<file path="config.mk">
export PLATFORM = asap7
export DESIGN_NAME = mdu_seq
export DESIGN_NICKNAME = d
export VERILOG_FILES = /design/src/rtl/mdu_seq.sv
export SDC_FILE = /design/constraint.sdc
export NUM_CORES = 1
export LEC_CHECK = 0
export BUFFER_PORTS_ARGS = -buffer_cell BUFx3_ASAP7_75t_R
export CORE_ASPECT_RATIO = 0.7
export CORE_UTILIZATION = 61
export CORNER = TC
export CTS_BUF_LIST = BUFx4_ASAP7_75t_R BUFx8_ASAP7_75t_R
export CTS_CLUSTER_DIAMETER = 8
export DETAILED_ROUTE_END_ITERATION = 10
export GPL_ROUTABILITY_DRIVEN = 0
export PLACE_DENSITY = 0.83
export SYNTH_ARGS = -nofsm -noshare
export SYNTH_HDL_FRONTEND = slang
export SYNTH_SLANG_ARGS = --single-unit
</file>
<file path="constraint.sdc">
# times in ps, capacitances in fF
create_clock -name clk -period 680 [get_ports clk]
set_input_delay 68 -clock clk [delete_from_list [all_inputs] [get_ports clk]]
set_output_delay 68 -clock clk [all_outputs]
set_load 2 [all_outputs]
</file>
<file path="src/rtl/mdu_seq.sv">
// mdu_seq: iterative HI/LO multiply/divide unit (radix-2 shift-add multiply, restoring divide).
// Rev 1.0 -- initial release.
`default_nettype none

module mdu_seq #(
    parameter int WIDTH = 32
) (
    input  logic             clk,
    input  logic             rst,
    input  logic             start,
    input  logic [2:0]       op,
    input  logic [WIDTH-1:0] a,
    input  logic [WIDTH-1:0] b,
    input  logic             cancel,
    output logic             busy,
    output logic             done,
    output logic [WIDTH-1:0] hi,
    output logic [WIDTH-1:0] lo
);

    localparam int CW = (WIDTH > 1) ? $clog2(WIDTH) : 1;
    localparam logic [CW-1:0] CNT_INIT = CW'(WIDTH - 1);

    typedef enum logic [1:0] {
        S_IDLE = 2'd0,
        S_RUN  = 2'd1,
        S_FIX  = 2'd2
    } state_t;

    state_t           state_q, state_d;
    logic [CW-1:0]    cnt_q, cnt_d;
    logic [WIDTH-1:0] acc_q, acc_d;     // product high half / partial remainder
    logic [WIDTH-1:0] sh_q, sh_d;       // multiplier -> product low half / dividend -> quotient
    logic [WIDTH-1:0] opd_q, opd_d;     // multiplicand magnitude / divisor magnitude
    logic [WIDTH-1:0] araw_q, araw_d;
    logic [WIDTH-1:0] hi_q, hi_d, lo_q, lo_d;
    logic             is_div_q, is_div_d;
    logic             neg_res_q, neg_res_d;
    logic             neg_rem_q, neg_rem_d;
    logic             dz_q, dz_d;
    logic             busy_q, done_q, done_d;

    logic             w_signed;
    logic [WIDTH-1:0] w_a_mag, w_b_mag;
    logic [WIDTH:0]   w_mul_sum;
    logic             w_div_ge;
    logic [WIDTH-1:0] w_div_diff;
    logic [2*WIDTH-1:0] w_prod, w_prod_fix;
    logic [WIDTH-1:0] w_quo_fix, w_rem_fix;

    assign w_signed = ~op[0];
    assign w_a_mag  = (w_signed && a[WIDTH-1]) ? -a : a;
    assign w_b_mag  = (w_signed && b[WIDTH-1]) ? -b : b;

    assign w_mul_sum  = {1'b0, acc_q} + {1'b0, (sh_q[0] ? opd_q : '0)};
    // Restoring step: the shifted remainder never exceeds 2*divisor, so the
    // modular W-bit difference is exact whenever the trial subtraction succeeds.
    assign w_div_ge   = ({acc_q, sh_q[WIDTH-1]} >= {1'b0, opd_q});
    assign w_div_diff = {acc_q[WIDTH-2:0], sh_q[WIDTH-1]} - opd_q;

    assign w_prod     = {acc_q, sh_q};
    assign w_prod_fix = neg_res_q ? -w_prod : w_prod;
    assign w_quo_fix  = neg_res_q ? -sh_q : sh_q;
    assign w_rem_fix  = neg_rem_q ? -acc_q : acc_q;

    always_comb begin
        state_d   = state_q;
        cnt_d     = cnt_q;
        acc_d     = acc_q;
        sh_d      = sh_q;
        opd_d     = opd_q;
        araw_d    = araw_q;
        hi_d      = hi_q;
        lo_d      = lo_q;
        is_div_d  = is_div_q;
        neg_res_d = neg_res_q;
        neg_rem_d = neg_rem_q;
        dz_d      = dz_q;
        done_d    = 1'b0;
        case (state_q)
            S_IDLE: begin
                if (start && !cancel) begin
                    if (!op[2]) begin
                        state_d   = S_RUN;
                        cnt_d     = CNT_INIT;
                        is_div_d  = op[1];
                        acc_d     = '0;
                        sh_d      = op[1] ? w_a_mag : w_b_mag;
                        opd_d     = op[1] ? w_b_mag : w_a_mag;
                        araw_d    = a;
                        neg_res_d = w_signed && (a[WIDTH-1] ^ b[WIDTH-1]);
                        neg_rem_d = w_signed && a[WIDTH-1];
                        dz_d      = op[1] && (b == '0);
                    end else if (!op[1]) begin
                        if (op[0]) lo_d = a;
                        else       hi_d = a;
                    end
                end
            end
            S_RUN: begin
                if (cancel) begin
                    state_d = S_IDLE;
                end else begin
                    if (is_div_q) begin
                        acc_d = w_div_ge ? w_div_diff : {acc_q[WIDTH-2:0], sh_q[WIDTH-1]};
                        sh_d  = {sh_q[WIDTH-2:0], w_div_ge};
                    end else begin
                        acc_d = w_mul_sum[WIDTH:1];
                        sh_d  = {w_mul_sum[0], sh_q[WIDTH-1:1]};
                    end
                    if (cnt_q == '0) state_d = S_FIX;
                    else             cnt_d   = cnt_q - 1'b1;
                end
            end
            S_FIX: begin
                state_d = S_IDLE;
                if (!cancel) begin
                    done_d = 1'b1;
                    if (!is_div_q) begin
                        hi_d = w_prod_fix[2*WIDTH-1:WIDTH];
                        lo_d = w_prod_fix[WIDTH-1:0];
                    end else if (dz_q) begin
                        hi_d = araw_q;
                        lo_d = '1;
                    end else begin
                        hi_d = w_rem_fix;
                        lo_d = w_quo_fix;
                    end
                end
            end
            default: state_d = S_IDLE;
        endcase
    end

    always_ff @(posedge clk) begin
        if (rst) begin
            state_q   <= S_IDLE;
            cnt_q     <= '0;
            acc_q     <= '0;
            sh_q      <= '0;
            opd_q     <= '0;
            araw_q    <= '0;
            hi_q      <= '0;
            lo_q      <= '0;
            is_div_q  <= 1'b0;
            neg_res_q <= 1'b0;
            neg_rem_q <= 1'b0;
            dz_q      <= 1'b0;
            busy_q    <= 1'b0;
            done_q    <= 1'b0;
        end else begin
            state_q   <= state_d;
            cnt_q     <= cnt_d;
            acc_q     <= acc_d;
            sh_q      <= sh_d;
            opd_q     <= opd_d;
            araw_q    <= araw_d;
            hi_q      <= hi_d;
            lo_q      <= lo_d;
            is_div_q  <= is_div_d;
            neg_res_q <= neg_res_d;
            neg_rem_q <= neg_rem_d;
            dz_q      <= dz_d;
            busy_q    <= (state_d != S_IDLE);
            done_q    <= done_d;
        end
    end

    assign busy = busy_q;
    assign done = done_q;
    assign hi   = hi_q;
    assign lo   = lo_q;

endmodule

`default_nettype wire

</file>
<file path="asap7_excerpts/config.mk">
# From asap7/config.mk (excerpt)
# A value set with ?= is a default, which the design's own settings replace.
export DONT_USE_CELLS          = *x1p*_ASAP7* *xp*_ASAP7*
export DONT_USE_CELLS          += SDF* ICG*
export MIN_ROUTING_LAYER       ?= M2
export MIN_CLK_ROUTING_LAYER   ?= M4
export MAX_ROUTING_LAYER       ?= M7
</file>
<file path="asap7_excerpts/tech.lef">
# From asap7/lef/asap7_tech_1x_201209.lef (excerpt)
LAYER M1
  TYPE ROUTING ;
  DIRECTION VERTICAL ;
  PITCH 0.036 ;
  WIDTH 0.018 ;
END M1
LAYER M2
  TYPE ROUTING ;
  DIRECTION HORIZONTAL ;
  WIDTH 0.018 ;
  PITCH 0.045 0.036 ;
END M2
LAYER M3
  TYPE ROUTING ;
  DIRECTION VERTICAL ;
  PITCH 0.036 ;
  WIDTH 0.018 ;
END M3
LAYER M4
  TYPE ROUTING ;
  DIRECTION HORIZONTAL ;
  PITCH 0.048 ;
  WIDTH 0.024 ;
END M4
LAYER M5
  TYPE ROUTING ;
  DIRECTION VERTICAL ;
  PITCH 0.048 ;
  WIDTH 0.024 ;
END M5
LAYER M6
  TYPE ROUTING ;
  DIRECTION HORIZONTAL ;
  PITCH 0.064 ;
  WIDTH 0.032 ;
END M6
LAYER M7
  TYPE ROUTING ;
  DIRECTION VERTICAL ;
  PITCH 0.064 ;
  WIDTH 0.032 ;
  TYPE ROUTING ;
  DIRECTION VERTICAL ;
END M7
# From asap7/lef/asap7sc7p5t_28_R_1x_220121a.lef (excerpt)
SITE asap7sc7p5t
  CLASS CORE ;
  SIZE 0.054 BY 0.270 ;
END asap7sc7p5t
</file>
<file path="asap7_excerpts/setRC.tcl">
# From asap7/setRC.tcl (excerpt)
# kohm/um and fF/um, for estimates until the routed wires are extracted.
set_layer_rc -layer M2 -resistance 4.62311E-02 -capacitance 1.84542E-01
set_layer_rc -layer M3 -resistance 3.63251E-02 -capacitance 1.53955E-01
set_layer_rc -layer M4 -resistance 2.03083E-02 -capacitance 1.89434E-01
set_layer_rc -layer M5 -resistance 1.93005E-02 -capacitance 1.71593E-01
set_layer_rc -layer M6 -resistance 1.18619E-02 -capacitance 1.76146E-01
set_layer_rc -layer M7 -resistance 1.25311E-02 -capacitance 1.47030E-01
set_wire_rc -signal -resistance 3.23151E-02 -capacitance 1.73323E-01
set_wire_rc -clock -resistance 5.13971E-02 -capacitance 1.44549E-01
</file>
<file path="asap7_excerpts/cells.lib">
/* An excerpt, not the whole library; the values are those that the flow read. It holds, for a
   selection of cell families, the type with the most instances after synthesis of the first run. It
   also covers part of the worst setup path after synthesis of the first run. Delay tables are given
   for some arcs of that path. Of an arc's conditions, only those that set its delay on the path are
   kept. Units and nominal conditions, the same in each file, are given once. Everything else is
   left out. */
/* asap7/lib/NLDM/asap7sc7p5t_AO_RVT_TT_nldm_211120.lib.gz */
library (asap7sc7p5t_AO_RVT_TT_nldm_211120) {
  delay_model : table_lookup;
  capacitive_load_unit (1,ff);
  leakage_power_unit : "1pW";
  time_unit : "1ps";
  voltage_unit : "1V";
  nom_temperature : 25;
  nom_voltage : 0.7;
  operating_conditions (PVT_0P7V_25C) {
    process : 1;
    temperature : 25;
    voltage : 0.7;
  }
  lu_table_template (delay_template_7x7_x1) {
    variable_1 : input_net_transition;
    variable_2 : total_output_net_capacitance;
  }
  cell (AO21x1_ASAP7_75t_R) {
    area : 0.08748;
    leakage_power () {
      value : 121.333;
    }
    pin (Y) {
      direction : output;
      function : "(A1 * A2) + (B)";
      max_capacitance : 46.08;
    }
    pin (A1) {
      direction : input;
      capacitance : 0.556025;
      rise_capacitance : 0.556025;
      fall_capacitance : 0.547479;
    }
    pin (A2) {
      direction : input;
      capacitance : 0.57002;
      rise_capacitance : 0.57002;
      fall_capacitance : 0.56961;
    }
    pin (B) {
      direction : input;
      capacitance : 0.570737;
      rise_capacitance : 0.56451;
      fall_capacitance : 0.570737;
    }
  }
  cell (AO221x1_ASAP7_75t_R) {
    area : 0.1458;
    pin (Y) {
      direction : output;
      function : "(A1 * A2) + (B1 * B2) + (C)";
      max_capacitance : 46.08;
      timing () {
        related_pin : "B1";
        timing_sense : positive_unate;
        timing_type : combinational;
        when : "(A1 * !A2 * B2 * !C)";
        cell_rise (delay_template_7x7_x1) {
          index_1 ("5, 10, 20, 40, 80, 160, 320");
          index_2 ("0.72, 1.44, 2.88, 5.76, 11.52, 23.04, 46.08");
          values ( \
            "23.0494, 26.8016, 33.2632, 45.0694, 67.9338, 113.379, 204.141", \
            "24.4789, 28.224, 34.6834, 46.4951, 69.3665, 114.813, 205.576", \
            "27.6661, 31.3968, 37.8571, 49.6886, 72.5616, 118.02, 208.786", \
            "33.2897, 37.0929, 43.5859, 55.4481, 78.3367, 123.823, 214.618", \
            "40.9051, 44.8234, 51.5147, 63.5626, 86.6964, 132.112, 222.839", \
            "51.5607, 55.7143, 62.5485, 74.6804, 97.7987, 143.584, 234.422", \
            "65.8643, 70.6425, 78.0826, 90.4022, 113.405, 159.244, 250.142" \
          );
        }
      }
    }
    pin (A1) {
      direction : input;
      capacitance : 0.47191;
      rise_capacitance : 0.464921;
      fall_capacitance : 0.47191;
    }
    pin (A2) {
      direction : input;
      capacitance : 0.437606;
      rise_capacitance : 0.435392;
      fall_capacitance : 0.437606;
    }
    pin (B1) {
      direction : input;
      capacitance : 0.517836;
      rise_capacitance : 0.517645;
      fall_capacitance : 0.517836;
    }
    pin (B2) {
      direction : input;
      capacitance : 0.484954;
      rise_capacitance : 0.484954;
      fall_capacitance : 0.479405;
    }
    pin (C) {
      direction : input;
      capacitance : 0.481658;
      rise_capacitance : 0.475252;
      fall_capacitance : 0.481658;
    }
  }
}
/* asap7/lib/NLDM/asap7sc7p5t_INVBUF_RVT_TT_nldm_220122.lib.gz */
library (asap7sc7p5t_INVBUF_RVT_TT_nldm_211120) {
  lu_table_template (delay_template_7x7_x1) {
    variable_1 : input_net_transition;
    variable_2 : total_output_net_capacitance;
  }
  cell (BUFx2_ASAP7_75t_R) {
    area : 0.0729;
    leakage_power () {
      value : 136.426;
    }
    pin (Y) {
      direction : output;
      function : "A";
      max_capacitance : 92.16;
      timing () {
        related_pin : "A";
        timing_sense : positive_unate;
        timing_type : combinational;
        cell_rise (delay_template_7x7_x1) {
          index_1 ("5, 10, 20, 40, 80, 160, 320");
          index_2 ("1.44, 2.88, 5.76, 11.52, 23.04, 46.08, 92.16");
          values ( \
            "17.1391, 20.4947, 26.5415, 38.1179, 60.9729, 106.576, 197.685", \
            "18.9382, 22.2233, 28.3809, 39.8884, 62.7182, 108.327, 199.436", \
            "22.2077, 25.515, 31.5351, 43.0399, 65.9169, 111.526, 202.637", \
            "27.6291, 31.04, 37.1229, 48.6769, 71.4952, 117.088, 208.215", \
            "34.9755, 38.488, 44.615, 56.2311, 79.1033, 124.755, 215.846", \
            "44.65, 48.4698, 54.6971, 66.3408, 89.2373, 135.164, 226.117", \
            "56.8816, 61.3067, 67.9985, 79.7046, 102.412, 148.057, 239.265" \
          );
        }
      }
    }
    pin (A) {
      direction : input;
      capacitance : 0.534279;
      rise_capacitance : 0.534279;
      fall_capacitance : 0.53423;
    }
  }
}
/* asap7/lib/NLDM/asap7sc7p5t_OA_RVT_TT_nldm_211120.lib.gz */
library (asap7sc7p5t_OA_RVT_TT_nldm_211120) {
  lu_table_template (delay_template_7x7_x1) {
    variable_1 : input_net_transition;
    variable_2 : total_output_net_capacitance;
  }
  cell (OA31x2_ASAP7_75t_R) {
    area : 0.2187;
    pin (Y) {
      direction : output;
      function : "(A1 * B1) + (A2 * B1) + (A3 * B1)";
      max_capacitance : 92.16;
      timing () {
        related_pin : "A1";
        timing_sense : positive_unate;
        timing_type : combinational;
        cell_rise (delay_template_7x7_x1) {
          index_1 ("5, 10, 20, 40, 80, 160, 320");
          index_2 ("1.44, 2.88, 5.76, 11.52, 23.04, 46.08, 92.16");
          values ( \
            "27.7144, 31.7288, 38.4731, 50.5846, 73.7354, 119.524, 210.814", \
            "29.1432, 33.15, 39.908, 52.0268, 75.1708, 120.955, 212.251", \
            "32.2112, 36.2225, 42.9794, 55.0856, 78.2454, 124.036, 215.332", \
            "38.744, 42.7384, 49.4317, 61.4898, 84.6528, 130.454, 221.752", \
            "48.8589, 52.9174, 59.7729, 71.9929, 95.2222, 141.029, 232.328", \
            "63.0515, 67.3763, 74.3398, 86.5753, 109.792, 155.932, 247.204", \
            "82.9776, 87.7641, 95.0835, 107.47, 130.645, 176.516, 268.648" \
          );
        }
      }
    }
    pin (A1) {
      direction : input;
      capacitance : 0.881756;
      rise_capacitance : 0.865563;
      fall_capacitance : 0.881756;
    }
    pin (A2) {
      direction : input;
      capacitance : 0.886317;
      rise_capacitance : 0.871746;
      fall_capacitance : 0.886317;
    }
    pin (A3) {
      direction : input;
      capacitance : 1.06364;
      rise_capacitance : 1.06364;
      fall_capacitance : 1.06217;
    }
    pin (B1) {
      direction : input;
      capacitance : 0.5018;
      rise_capacitance : 0.5018;
      fall_capacitance : 0.494049;
    }
  }
}
/* asap7/lib/NLDM/asap7sc7p5t_SIMPLE_RVT_TT_nldm_211120.lib.gz */
library (asap7sc7p5t_SIMPLE_RVT_TT_nldm_211120) {
  cell (XNOR2x2_ASAP7_75t_R) {
    area : 0.16038;
    leakage_power () {
      value : 236.537;
    }
    pin (Y) {
      direction : output;
      function : "(A * B) + (!A * !B)";
      max_capacitance : 92.16;
    }
    pin (A) {
      direction : input;
      capacitance : 0.972655;
      rise_capacitance : 0.968393;
      fall_capacitance : 0.972655;
    }
    pin (B) {
      direction : input;
      capacitance : 0.940348;
      rise_capacitance : 0.940348;
      fall_capacitance : 0.83577;
    }
  }
}
</file>
## Yosys cells after proc, flatten, opt, wreduce, memory -nomap -nowiden

Cells that the tools add are included.
W data, S select, Z words.

| cells by class | value |
|---|---|
| add/subtract/negate cells | 8 |
| $lt $le $gt $ge | 1 |
| equal/unequal tests | 11 |
| muxes and demuxes | 46 |
| bitwise logic cells | 4 |
| reduce and logical (&&, ||, !) cells | 18 |

Operator list:

| cell | number |
|---|---|
| $mux W32 | 30 |
| $pmux W32 S2 | 4 |
| $neg A32 Y32 | 4 |
| $mux W64 | 1 |
| $neg A64 Y64 | 1 |
| $add A32 B32 Y33 | 1 |
| $ge A33 B32 Y1 | 1 |
| $logic_not A32 Y1 | 1 |
| $sub A32 B32 Y32 | 1 |
| $mux W5 | 4 |
| $ne A2 B2 Y1 const B | 9 |
| $reduce_and A6 Y1 | 2 |
| $pmux W5 S2 | 1 |
| $mux W2 | 4 |
| $reduce_bool A2 Y1 | 3 |
| $logic_and A1 B1 Y1 | 5 |
| $logic_not A5 Y1 | 1 |
| $reduce_and A5 Y1 | 1 |
| $sub A5 B1 Y5 const B | 1 |
| $pmux W2 S2 | 1 |
| $reduce_and A4 Y1 | 1 |
| $not A1 Y1 | 3 |
| $reduce_and A3 Y1 | 1 |
| $eq A2 B1 Y1 const B | 1 |
| other kinds (6) | 6 |

| storage, ports and cells | value |
|---|---|
| register bits | 205 |
| output and inout bits | 66 |
| word-level logic and storage cells | 102 |

## Depth between registers and ports, before layout

Gate-level depths: netlist of the first run.

| logic depth | value |
|---|---|
| word-level depth | 7 |
| gate-level depth with buffers | 17 |
| depth with buffers taken out | 12 |

## Worst setup path after synthesis of the first run

Ideal clock, no wire load.

| path | value |
|---|---|
| path kind | register to register |
| start point | reg sh_q[0] |
| end point | reg acc_q[29] |
| library setup time | 20.4 ps |
| arrival | 617.0 ps |
| required time | 659.6 ps |
| path slack | 42.6 ps |
| cell stages (with the launch flop) | 18 |
| buffers on the path | 6 |
| period minus slack after synthesis | 637.4 ps |
| path through | DFFHQNx1 BUFx2 BUFx2 BUFx2 BUFx2 BUFx2 BUFx2 OR2x2 FAx1 OA211x2 AOI211x1 OA31x2 OA22x2 OA22x2 OAI21x1 AO221x1 XOR2x2 AO221x1 |

| between the ends | value |
|---|---|
| longest elaborated chain between the ends | 5 |

RTL lines:

| element | line | RTL |
|---|---|---|
| from (decl) | 33 | `logic [WIDTH-1:0] sh_q, sh_d;` |
| from (signal assigned) | 140 | `sh_q <= '0;` |
| from (signal assigned) | 155 | `sh_q <= sh_d;` |
| $mux W32 | 55 | `assign w_mul_sum = {1'b0, acc_q} + {1'b0, (sh_q[0] ? opd_q : '0)};` |
| $add A32 B32 Y33 | 55 |  |
| $mux W32 | 104 | `if (is_div_q) begin` |
| $mux W32 | 101 | `if (cancel) begin` |
| $pmux W32 S2 | 80 | `case (state_q)` |
| to (signal assigned) | 139 | `acc_q <= '0;` |
| to (signal assigned) | 154 | `acc_q <= acc_d;` |
| to (decl) | 32 | `logic [WIDTH-1:0] acc_q, acc_d;` |

No other way between the ends. The select of a mux whose other input is x is not followed.
A chain may end at the register's enable or synchronous reset.

## Worst setup path in the final report of the first run

| path | value |
|---|---|
| start point | reg acc_q[10] |
| end point | reg acc_q[21] |

| between the ends | value |
|---|---|
| longest elaborated chain between the ends | 5 |
| elaborated cells on any way between the ends | 7 |

RTL lines:

| element | line | RTL |
|---|---|---|
| $sub A32 B32 Y32 / $ge A33 B32 Y1 (equally long branches) | 59, 58 |  |
| $mux W32 | 105 | `acc_d = w_div_ge ? w_div_diff : {acc_q[WIDTH-2:0], sh_q[WIDTH-1]};` |
| $mux W32 (*) | 104 |  |
| $mux W32 (*) | 101 |  |
| $pmux W32 S2 (*) | 80 |  |

Mark *: on every way between the ends. The rest lies on a longest branch, timed or not. The select of a mux whose other input is x is not followed.

## The excerpt's cells in the synthesized netlist of the first run

Instances and area:

| cell | number | total area (µm²) |
|---|---|---|
| AO21x1 | 243 | 21.258 |
| XNOR2x2 | 240 | 38.491 |
| BUFx2 | 232 | 16.913 |
| AO221x1 | 47 | 6.853 |
| OA31x2 | 6 | 1.312 |
| types not in the excerpt (35) | 1869 | 224.051 |
| total | 2637 | 308.877 |

## Worst setup path after synthesis of the first run, arc by arc

Ideal clock, no wire load.

| start of the path | value |
|---|---|
| path kind | register to register |
| clock arrival at the launching flip-flop | 0.0 ps |

Arcs:

| cell | pins | edge in and out | slew at the input (ps) | output load (fF) | cell delay (ps) | arrival at the output (ps) |
|---|---|---|---|---|---|---|
| DFFHQNx1 | CLK -> QN | rise -> rise | 0.0 | 1.05 | 47.4 | 47.4 |
| BUFx2 | A -> Y | rise -> rise | 21.0 | 8.33 | 37.0 | 84.3 |
| BUFx2 | A -> Y | rise -> rise | 40.1 | 9.69 | 45.0 | 129.4 |
| BUFx2 | A -> Y | rise -> rise | 46.2 | 8.46 | 43.7 | 173.1 |
| BUFx2 | A -> Y | rise -> rise | 41.1 | 7.52 | 40.9 | 213.9 |
| BUFx2 | A -> Y | rise -> rise | 36.9 | 7.24 | 39.2 | 253.2 |
| BUFx2 | A -> Y | rise -> rise | 35.7 | 8.46 | 41.3 | 294.5 |
| OR2x2 | B -> Y | rise -> rise | 40.9 | 1.49 | 28.8 | 323.3 |
| FAx1 | CI -> CON | rise -> fall | 12.1 | 2.91 | 29.3 | 352.6 |
| OA211x2 | A2 -> Y | fall -> fall | 50.3 | 1.36 | 45.0 | 397.6 |
| AOI211x1 | B -> Y | fall -> rise | 15.3 | 1.36 | 19.4 | 417.0 |
| OA31x2 | A1 -> Y | rise -> rise | 28.4 | 1.44 | 35.0 | 452.0 |
| OA22x2 | B1 -> Y | rise -> rise | 13.7 | 2.63 | 27.6 | 479.5 |
| OA22x2 | B1 -> Y | rise -> rise | 17.5 | 2.63 | 28.5 | 508.1 |
| OAI21x1 | A1 -> Y | rise -> fall | 17.5 | 2.59 | 16.0 | 524.1 |
| AO221x1 | B1 -> Y | fall -> fall | 21.6 | 1.52 | 35.2 | 559.2 |
| XOR2x2 | B -> Y | fall -> rise | 17.6 | 0.52 | 34.5 | 593.7 |
| AO221x1 | B1 -> Y | rise -> rise | 8.8 | 0.56 | 23.3 | 617.0 |

| at the end point | value |
|---|---|
| arrival | 617.0 ps |
| required time | 659.6 ps |
| path slack | 42.6 ps |

==> impl_metrics.toml, run 1 <==
[critical_path]
worstPathRequired_ps = 761
worstSetupPathType = "reg2reg"
end_kind = "register"
cp_max_fo = 17
start_kind = "register"
cpPeakStageDelay_ps = 95
worstPathArrival_ps = 646
cpMaxStageDelayCell = "DFFHQNx1"
cp_cell_sequence = "INVx1, AO22x1, AO32x1, AO221x1, AOI221x1, OR2x2, NAND2x1, BUFx3, AND2x2, XNOR2x2, AO21x1"
reg2reg_slack_ps = 115

[sta]
worst_slack_ps = 115.0
fmax_ghz = 1.770
finClkSkew_ps = 6.896
final-setup-viol-count = 0
rsz0062_at_grt = "no"
period_share = 0.8309
slew_headroom = 0.004340
maxSlewViolCount = 0
tns_ps = 0
worst_pin_slew_ps = 318.6
fin_crit_ps = 565.0
hold_violations = 0

[route]
first_pass_iters = 5
m4_length_um = 2253
routed_via_density = 9.586
wire_per_inst_um = 3.335
wl_m2_um = 2992
drt-initial-drc-count = 848
vias = 26820
drt.antenna.violating_nets = 0
wl_m3_um = 3823
drc = 0
routed_wl_um = 9331

[global_routing]
grt_overflow_total = 0
grt_pass1_vias = 22590
grt_max_degree = 134
grt_pass1_wl_um = 13500
grt_use_total = 0.1796

[cells_and_area]
drive_gt1_frac = 0.4419
area_growth_pct = 3.389
nets = 2679
num_antenna_cells = 0
fin_area_um2 = 319.3

[pwr]
switchingPower_mw = 0.4089
peakVddDrop_uv = 3343
clkPwrFrac = 0.274
sw_frac_of_total = 0.3422
p_leak_nw = 329.4
power_mw = 1.195
combPwrFrac = 0.369
powerDensity_nw_per_um2 = 3742
p_int_mw = 0.7857
seq_power_share = 0.357

[clock_network]
cts_tree = "done"
root_buffer = "BUFx8"
cts_resized = 0
cts.sinks = 205
hold_buffers = 0
cts_setup_buffers = 0
numCtsBuffers = 26
clk_pin_slew_worst_paths_ps = 16
clk_path_buf_depth = 3
cts_max_level = 1
insertion_delay_ps = 88

[placement]
numPortBuffers = 136
place_ws_ps = 133.2
placed_area_um2 = 312.5
place_hpwl_um = 7053

[synth]
ys.flop_type = "DFFHQNx1"
ys_ff_latch = 205
synth_top_area_share = 0.1935
syn-num-nets = 2710
synth_area_per_cell_um2 = 0.1171
ys_top_cells_by_area = "DFFHQNx1 (19%), XNOR2x2 (12%), OA211x2 (7.4%)"
yosys.cell_types.count = 40
netlist_area_um2 = 308.9
async_reset_ff_frac = 0
ys_seq_area_frac = 0.1935
ys.warnings.count = 1
synth_area_leader_cell = "DFFHQNx1"
synth_cells = 2637

[floorplanning]
die_y_um = 20.83
core_area_um2 = 500.0
initial_core_util = 0.6178
fp-row-count = 69
ioPinCount = 137
design.die.area_um2 = 601.8
die_w_um = 28.90

[flow_run]
cap_viol_max_count = 0

[status]
status = "completed"

[hold_path]
min_path_type = "in2reg"
flip-flops by register name (all words and copies together), names as in the netlist:
| signal | flops |
|---|---|
| cnt_q | 5 |
| state_q | 2 |
| is_div_q | 1 |
| done | 1 |
| araw_q | 32 |
| lo | 32 |
| hi | 32 |
| neg_res_q | 1 |
| opd_q | 32 |
| neg_rem_q | 1 |
| dz_q | 1 |
| sh_q | 32 |
| busy | 1 |
| acc_q | 32 |
Yosys cell counts, drive strengths merged (27+ instances only):
library cell and n:
AND2 177, AND3 101, AND4 43, AO21 243
AO221 47, AO32 42, AOI21 33, AOI211 35
BUF 232, DFFHQN 205, INV 193, MAJ 28
NAND2 201, NOR2 90, OA21 150, OA211 197
OAI21 41, OR2 55, OR3 103, OR4 27
XNOR2 241, XOR2 40
final timing paths:
path	from	cells past startpoint	endpoint
max	acc_q[10]	11	acc_q[21]
min	cancel	3	done
max reg2reg	acc_q[10]	11	acc_q[21]
min reg2reg	hi[8]	1	hi[8]
layout make-up:
cell class	instances	area (um^2)
Inverter	193	8.486
Tap cell	173	5.045
Clock buffer	38	6.284
Sequential cell	205	59.84
Multi-Input combinational cell	2007	223.7
Fill cell	2517	180.6
Clock inverter	9	0.5832
Timing Repair Buffer	173	15.37
power groups by stage:
stage | clock network (mW) | logic [mW] | registers (mW)
global route | 0.335 | 0.450 | 0.427
CTS | 0.323 | 0.430 | 0.425
floorplan | 0 | 0.384 | 0.413
finish | 0.327 | 0.441 | 0.426
global placement | 0 | 0.424 | 0.436
detailed placement | 0 | 0.429 | 0.437
layout by cell type (no fill, tap or decap), types with 9 or more instances in the layout:
cell type	instances
OR2x2	55
BUFx8	33
AND5x1	11
AO22x1	13
NAND2x1	201
OAI22x1	12
OAI21x1	41
NOR2x1	90
AOI211x1	35
OA21x2	150
AO32x1	42
BUFx3	169
OA22x2	18
OR4x1	27
AND2x2	177
AO221x1	47
XNOR2x2	240
OR5x1	11
MAJx2	28
XOR2x2	40
AO31x2	9
AO21x1	243
AOI21x1	33
AND3x1	101
OR3x1	103
DFFHQNx1	202
INVx1	191
NAND3x1	9
AND4x1	43
OA211x2	197
worst max-delay path: cells and delay by family, from the launching register on:
kind | cells | cell delay, ps
xor gates and xnor gates | 1 | 34
DFF | 1 | 95
and+or+nand+nor | 3 | 152
buffers and inverters | 2 | 117
AOI/OAI and AO/OA | 5 | 152
metal layers:
layer	GRT usage	part of all wire
M2	0.4343	0.32
M3	0.3047	0.41
M4	0.1199	0.24
M5	0.02442	0.025
M6	0.004582	0.0033
M7	0	0
kinds of logic (layout without fill, tap and decap cells):
| logic type | after synthesis | count (layout) | synth area share |
|---|---|---|---|
| AOI/OAI and AO/OA | 866 | 866 | 0.3222 |
| xor gates and xnor gates | 281 | 281 | 0.1460 |
| adders and majority gates | 30 | 30 | 0.01322 |
| buffers and inverters | 425 | 413 | 0.08209 |
| DFF | 205 | 205 | 0.1935 |
| and+or+nand+nor | 830 | 830 | 0.2430 |
through the flow:
| step | std cells | utilization | hold slack, ps |
|---|---|---|---|
| after floorplan | 2637 | - | 56.38 |
| after global placement | 2751 | 0.6250 | 59.28 |
| after detailed placement | 2751 | 0.6250 | 59.99 |
| after CTS | 2798 | 0.6387 | 13.26 |
| after global routing | 2798 | 0.6387 | 15.61 |
| final | 2798 | 0.6387 | 17.01 |
Note: power is estimated with default switching activity, not from simulation.
==> run 2: changes to the inputs <==
--- a/config.mk
+++ b/config.mk
@@ -7,13 +7,13 @@
 export LEC_CHECK = 0
 export BUFFER_PORTS_ARGS = -buffer_cell BUFx3_ASAP7_75t_R
 export CORE_ASPECT_RATIO = 0.7
-export CORE_UTILIZATION = 61
+export CORE_UTILIZATION = 57
 export CORNER = TC
 export CTS_BUF_LIST = BUFx4_ASAP7_75t_R BUFx8_ASAP7_75t_R
 export CTS_CLUSTER_DIAMETER = 8
 export DETAILED_ROUTE_END_ITERATION = 10
 export GPL_ROUTABILITY_DRIVEN = 0
-export PLACE_DENSITY = 0.83
+export PLACE_DENSITY = 0.81
 export SYNTH_ARGS = -nofsm -noshare
 export SYNTH_HDL_FRONTEND = slang
 export SYNTH_SLANG_ARGS = --single-unit
==> constraint.sdc (replaced) <==
# times in ps, capacitances in fF
create_clock -name clk -period 510 [get_ports clk]
set_input_delay 51 -clock clk [delete_from_list [all_inputs] [get_ports clk]]
set_output_delay 51 -clock clk [all_outputs]
set_load 2 [all_outputs]
==> impl_metrics.toml, run 2 (same netlist as run 1, synthesis figures left out) <==
[status]
status = "completed"

[clock_network]
cts_tree = "done"
hold_buffers = 2
cts_max_level = 1
cts.sinks = 205
clk_pin_slew_worst_paths_ps = 16
numCtsBuffers = 26
cts_resized = 0
clk_path_buf_depth = 3
cts_setup_buffers = 0
root_buffer = "BUFx8"
insertion_delay_ps = 90

[cells_and_area]
drive_gt1_frac = 0.4640
nets = 2786
finalNonFillerCells = 2911
seq_area_um2 = 59.84
fin_area_um2 = 329.3
layout_common_cells = "BUFx3 (261), AO21x1 (243), XNOR2x2 (240)"
area_growth_pct = 6.608
multi_input_area_um2 = 223.7
nFillCells = 2633
num_antenna_cells = 0
layout_commonest_cell = "BUFx3"

[flow_run]
cap_viol_max_count = 0

[placement]
place_hpwl_um = 7504
numPortBuffers = 136
dp_cells = 2857
placed_area_um2 = 322.0

[route]
first_pass_iters = 6
wl_m2_um = 3046
drc = 0
vias = 27630
drt.antenna.violating_nets = 0
routed_wl_um = 9709
routed_via_density = 9.492
drt-initial-drc-count = 833
wl_m3_um = 3999
wire_per_inst_um = 3.335
m4_length_um = 2365

[critical_path]
cpPeakStageDelay_ps = 78
worstPathRequired_ps = 585
worstPathArrival_ps = 573
cpMaxStageDelayCell = "DFFHQNx2"
start_kind = "register"
cp_cell_sequence = "BUFx3, INVx1, OA211x2, AOI211x1, OA31x2, OA22x2, OA22x2, OAI21x1, AO221x1, XOR2x2, AO221x1"
cp_max_fo = 14
worstSetupPathType = "reg2reg"
end_kind = "register"

[global_routing]
grt_use_total = 0.1756
grt_pass1_vias = 23090
grt_max_degree = 90
grt_overflow_total = 0
grt_pass1_wl_um = 13920

[floorplanning]
die_w_um = 29.82
initial_core_util = 0.5805
die_y_um = 21.48
fp-row-count = 71
ioPinCount = 137
core_area_um2 = 532.1
design.die.area_um2 = 640.5

[sta]
fin_crit_ps = 498.1
hold_violations = 0
worst_pin_slew_ps = 251.0
tns_ps = 0
rsz0062_at_grt = "no"
maxSlewViolCount = 0
finClkSkew_ps = 8.857
fmax_ghz = 2.008
final-setup-viol-count = 0
period_share = 0.9766
slew_headroom = 0.2156
timing.hold.ws_ps = 2.969

[pwr]
sw_frac_of_total = 0.3454
combPwrFrac = 0.391
p_int_mw = 1.057
switchingPower_mw = 0.5578
p_leak_nw = 349.8
clkPwrFrac = 0.271
powerDensity_nw_per_um2 = 4905
peakVddDrop_uv = 2157
seq_power_share = 0.339
power_mw = 1.615

[hold_path]
min_path_type = "in2reg"
run 2: final cells by class:
cell class | count | area share
multi-input cells | 2007 | 0.6795
flip-flops and latches | 205 | 0.1817
repair buffers | 280 | 0.07642
inverters | 193 | 0.02577
clock buffers | 38 | 0.01864
well taps | 178 | 0.01576
clock inverters | 10 | 0.002214
run 2: critical path, delay by kind of cell (launching register included):
family	cells	cell delay [ps]
flops	1	78
buf+inv	2	87
compound gates	8	277
xor+xnor	1	37
run 2: final timing paths:
path | start | endpoint | slack [ps] | cells after the start
hold / removal | a[21] | araw_q[21] | 3 | 2
setup reg to reg | sh_q[0] | acc_q[29] | 12 | 11
setup / recovery | sh_q[0] | acc_q[29] | 12 | 11
hold reg to reg | hi[8] | hi[8] | 63 | 1
run 2: per-layer routing:
layer,part of all wire,vias to the layer above,GRT usage
M1,-,9475,-
M2,0.31,14410,0.4140
M3,0.41,3293,0.3044
M4,0.24,407,0.1186
M5,0.027,43,0.02643
M6,0.0038,0,0.002692
M7,0,-,0
run 2: per-stage QoR:
step,utilization,setup slack [ps]
6_report,0.6189,11.92
5_1_grt,0.6189,4.848
4_1_cts,0.6183,24.25
3_5_place_dp,0.6051,22.01
3_3_place_gp,0.6051,33.22
2_1_floorplan,-,-21.04
run 2: power groups by stage:
stage          sequential, mW  clock (mW)  combinational [mW]
5_1_grt                 0.548       0.450               0.642
3_3_place_gp            0.562           0               0.606
3_5_place_dp            0.562           0               0.612
4_1_cts                 0.547       0.430               0.614
6_report                0.547       0.437               0.631
2_1_floorplan           0.551           0               0.515
==> run 3: changes to the inputs <==
--- a/config.mk
+++ b/config.mk
@@ -13,7 +13,7 @@
 export CTS_CLUSTER_DIAMETER = 8
 export DETAILED_ROUTE_END_ITERATION = 10
 export GPL_ROUTABILITY_DRIVEN = 0
-export PLACE_DENSITY = 0.81
+export PLACE_DENSITY_LB_ADDON = 0.15
 export SYNTH_ARGS = -nofsm -noshare
 export SYNTH_HDL_FRONTEND = slang
 export SYNTH_SLANG_ARGS = --single-unit
==> impl_metrics.toml, run 3 (same netlist as run 1, synthesis figures left out) <==
[pwr]
power_mw = 1.634
seq_power_share = 0.336
switchingPower_mw = 0.5600
sw_frac_of_total = 0.3426
p_leak_nw = 350.1
clkPwrFrac = 0.280
peakVddDrop_uv = 2123
powerDensity_nw_per_um2 = 4954
combPwrFrac = 0.385
p_int_mw = 1.074

[clock_network]
clk_pin_slew_worst_paths_ps = 18
cts.sinks = 205
insertion_delay_ps = 89
root_buffer = "BUFx8"
cts_resized = 0
clk_path_buf_depth = 3
cts_tree = "done"
numCtsBuffers = 27
cts_max_level = 1

[cells_and_area]
nets = 2785
nFillCells = 2838
layout_commonest_cell = "BUFx3"
num_antenna_cells = 0
fin_area_um2 = 329.9
layout_common_cells = "BUFx3 (253), AO21x1 (243), XNOR2x2 (240)"
drive_gt1_frac = 0.4640
finalNonFillerCells = 2911
area_growth_pct = 6.807

[global_routing]
grt_max_degree = 138
grt_overflow_total = 0
grt_use_total = 0.1793
grt_pass1_vias = 22920
grt_pass1_wl_um = 14120

[flow_run]
cap_viol_max_count = 0

[hold_path]
hold_start = "a[24]"
worstHoldPathCells = 2
min_path_type = "in2reg"
holdPathEnd = "araw_q[24]"

[sta]
worst_pin_slew_ps = 237.1
timing.hold.ws_ps = 3.684
rsz0062_at_grt = "no"
finClkSkew_ps = 8.168
slew_headroom = 0.2590
fmax_ghz = 2.000
maxSlewViolCount = 0
hold_violations = 0
period_share = 0.9803
fin_crit_ps = 500.0
final-setup-viol-count = 0

[floorplanning]
design.die.area_um2 = 640.5
die_w_um = 29.82
fp-row-count = 71
core_area_um2 = 532.1
initial_core_util = 0.5805
die_y_um = 21.48
ioPinCount = 137

[critical_path]
cpMaxStageDelayCell = "DFFHQNx2"
reg2reg_slack_ps = 10
reg2reg_depth = 11
cpPeakStageDelay_ps = 82
worstPathRequired_ps = 582
worstPathArrival_ps = 572
start_kind = "register"
critical_path_buf_inv_count = 2
worstSetupPathType = "reg2reg"
end_kind = "register"
r2r-start = "sh_q[0]"
crit_family = "compound AO/OA/AOI/OAI gates"
worstReg2RegEnd = "acc_q[29]"
cp_cell_sequence = "BUFx6f, BUFx6f, NOR2x1, XNOR2x2, AND2x2, NAND2x1, OA21x2, OAI21x1, AO221x1, XOR2x2, AO221x1"
cp_max_fo = 42

[route]
drt.antenna.violating_nets = 0
wl_m3_um = 4150
routed_via_density = 9.383
routed_wl_um = 9924
drt-initial-drc-count = 682
wl_m2_um = 3502
vias = 27320
m4_length_um = 2012
drc = 0
first_pass_iters = 5
wire_per_inst_um = 3.409

[placement]
numPortBuffers = 136
placed_area_um2 = 321.6
place_hpwl_um = 7557
dp_cells = 2851

[status]
status = "completed"
run 3: changes by cell type in the layout (fill, tap and decap cells not counted):
cell          change
INVx3             -2
BUFx6f            +1
BUFx4             -3
INVx2             +2
INVx4             +1
BUFx2             +4
BUFx3             -8
BUFx10            +1
CKINVDCx5p33      +1
BUFx8             +4
INVx5             -1
run 3: power by group through the flow:
stage	registers, mW	logic, mW	clock network, mW
2_1_floorplan	0.551	0.515	0
3_3_place_gp	0.563	0.610	0
3_5_place_dp	0.564	0.614	0
4_1_cts	0.548	0.617	0.453
5_1_grt	0.550	0.644	0.469
6_report	0.549	0.629	0.457
run 3: worst max-delay path by stage:
stage | startpoint | endpoint | slack (ps) | depth (start not counted)
2_1_floorplan | sh_q[0] | acc_q[23] | -21 | 17
3_3_place_gp | a[4] | sh_q[29] | 17 | 11
3_5_place_dp | a[4] | sh_q[29] | 12 | 11
4_1_cts | sh_q[0] | acc_q[31] | 26 | 11
5_1_grt | sh_q[0] | acc_q[31] | 12 | 11
6_report | sh_q[0] | acc_q[29] | 10 | 11
run 3: repair_timing:
action	4_1_cts	5_1_grt
hold endpoints to repair	12	1
setup buffers	0	0
hold buffers	9	1
run 3: cell type report:
cell class / count / area, um^2 / area share
clock inverters: 11 / 1.006 / 0.003049
clock buffers: 39 / 6.532 / 0.01980
multi-input cells: 2007 / 223.7 / 0.6782
inverters: 193 / 8.486 / 0.02572
flip-flops and latches: 205 / 59.84 / 0.1814
well taps: 178 / 5.190 / 0.01573
repair buffers: 278 / 25.11 / 0.07610
run 3: per-stage QoR:
stage          setup TNS (ps)    util  setup WS, ps
2_1_floorplan          -45.05       -        -21.04
3_3_place_gp                0  0.6045         16.64
3_5_place_dp                0  0.6045         11.66
4_1_cts                     0  0.6199         26.11
5_1_grt                     0  0.6200         11.98
6_report                    0  0.6200         10.05
run 3: worst register-to-register path, stage delays in order (launching register included):
cell	delay (ps)
DFFHQNx2	82
BUFx6f	41
BUFx6f	79
NOR2x1	31
XNOR2x2	43
AND2x2	31
NAND2x1	20
OA21x2	26
OAI21x1	21
AO221x1	47
XOR2x2	39
AO221x1	24
run 3: metal layers:
| layer | part of all wire | global-route usage | up-vias |
|---|---|---|---|
| M5 | 0.025 | 0.02777 | 8 |
| M1 | - | - | 9474 |
| M7 | 0 | 0 | - |
| M2 | 0.35 | 0.4405 | 14730 |
| M3 | 0.42 | 0.3140 | 2854 |
| M4 | 0.20 | 0.09895 | 247 |
| M6 | 0.00040 | 0 | 0 |
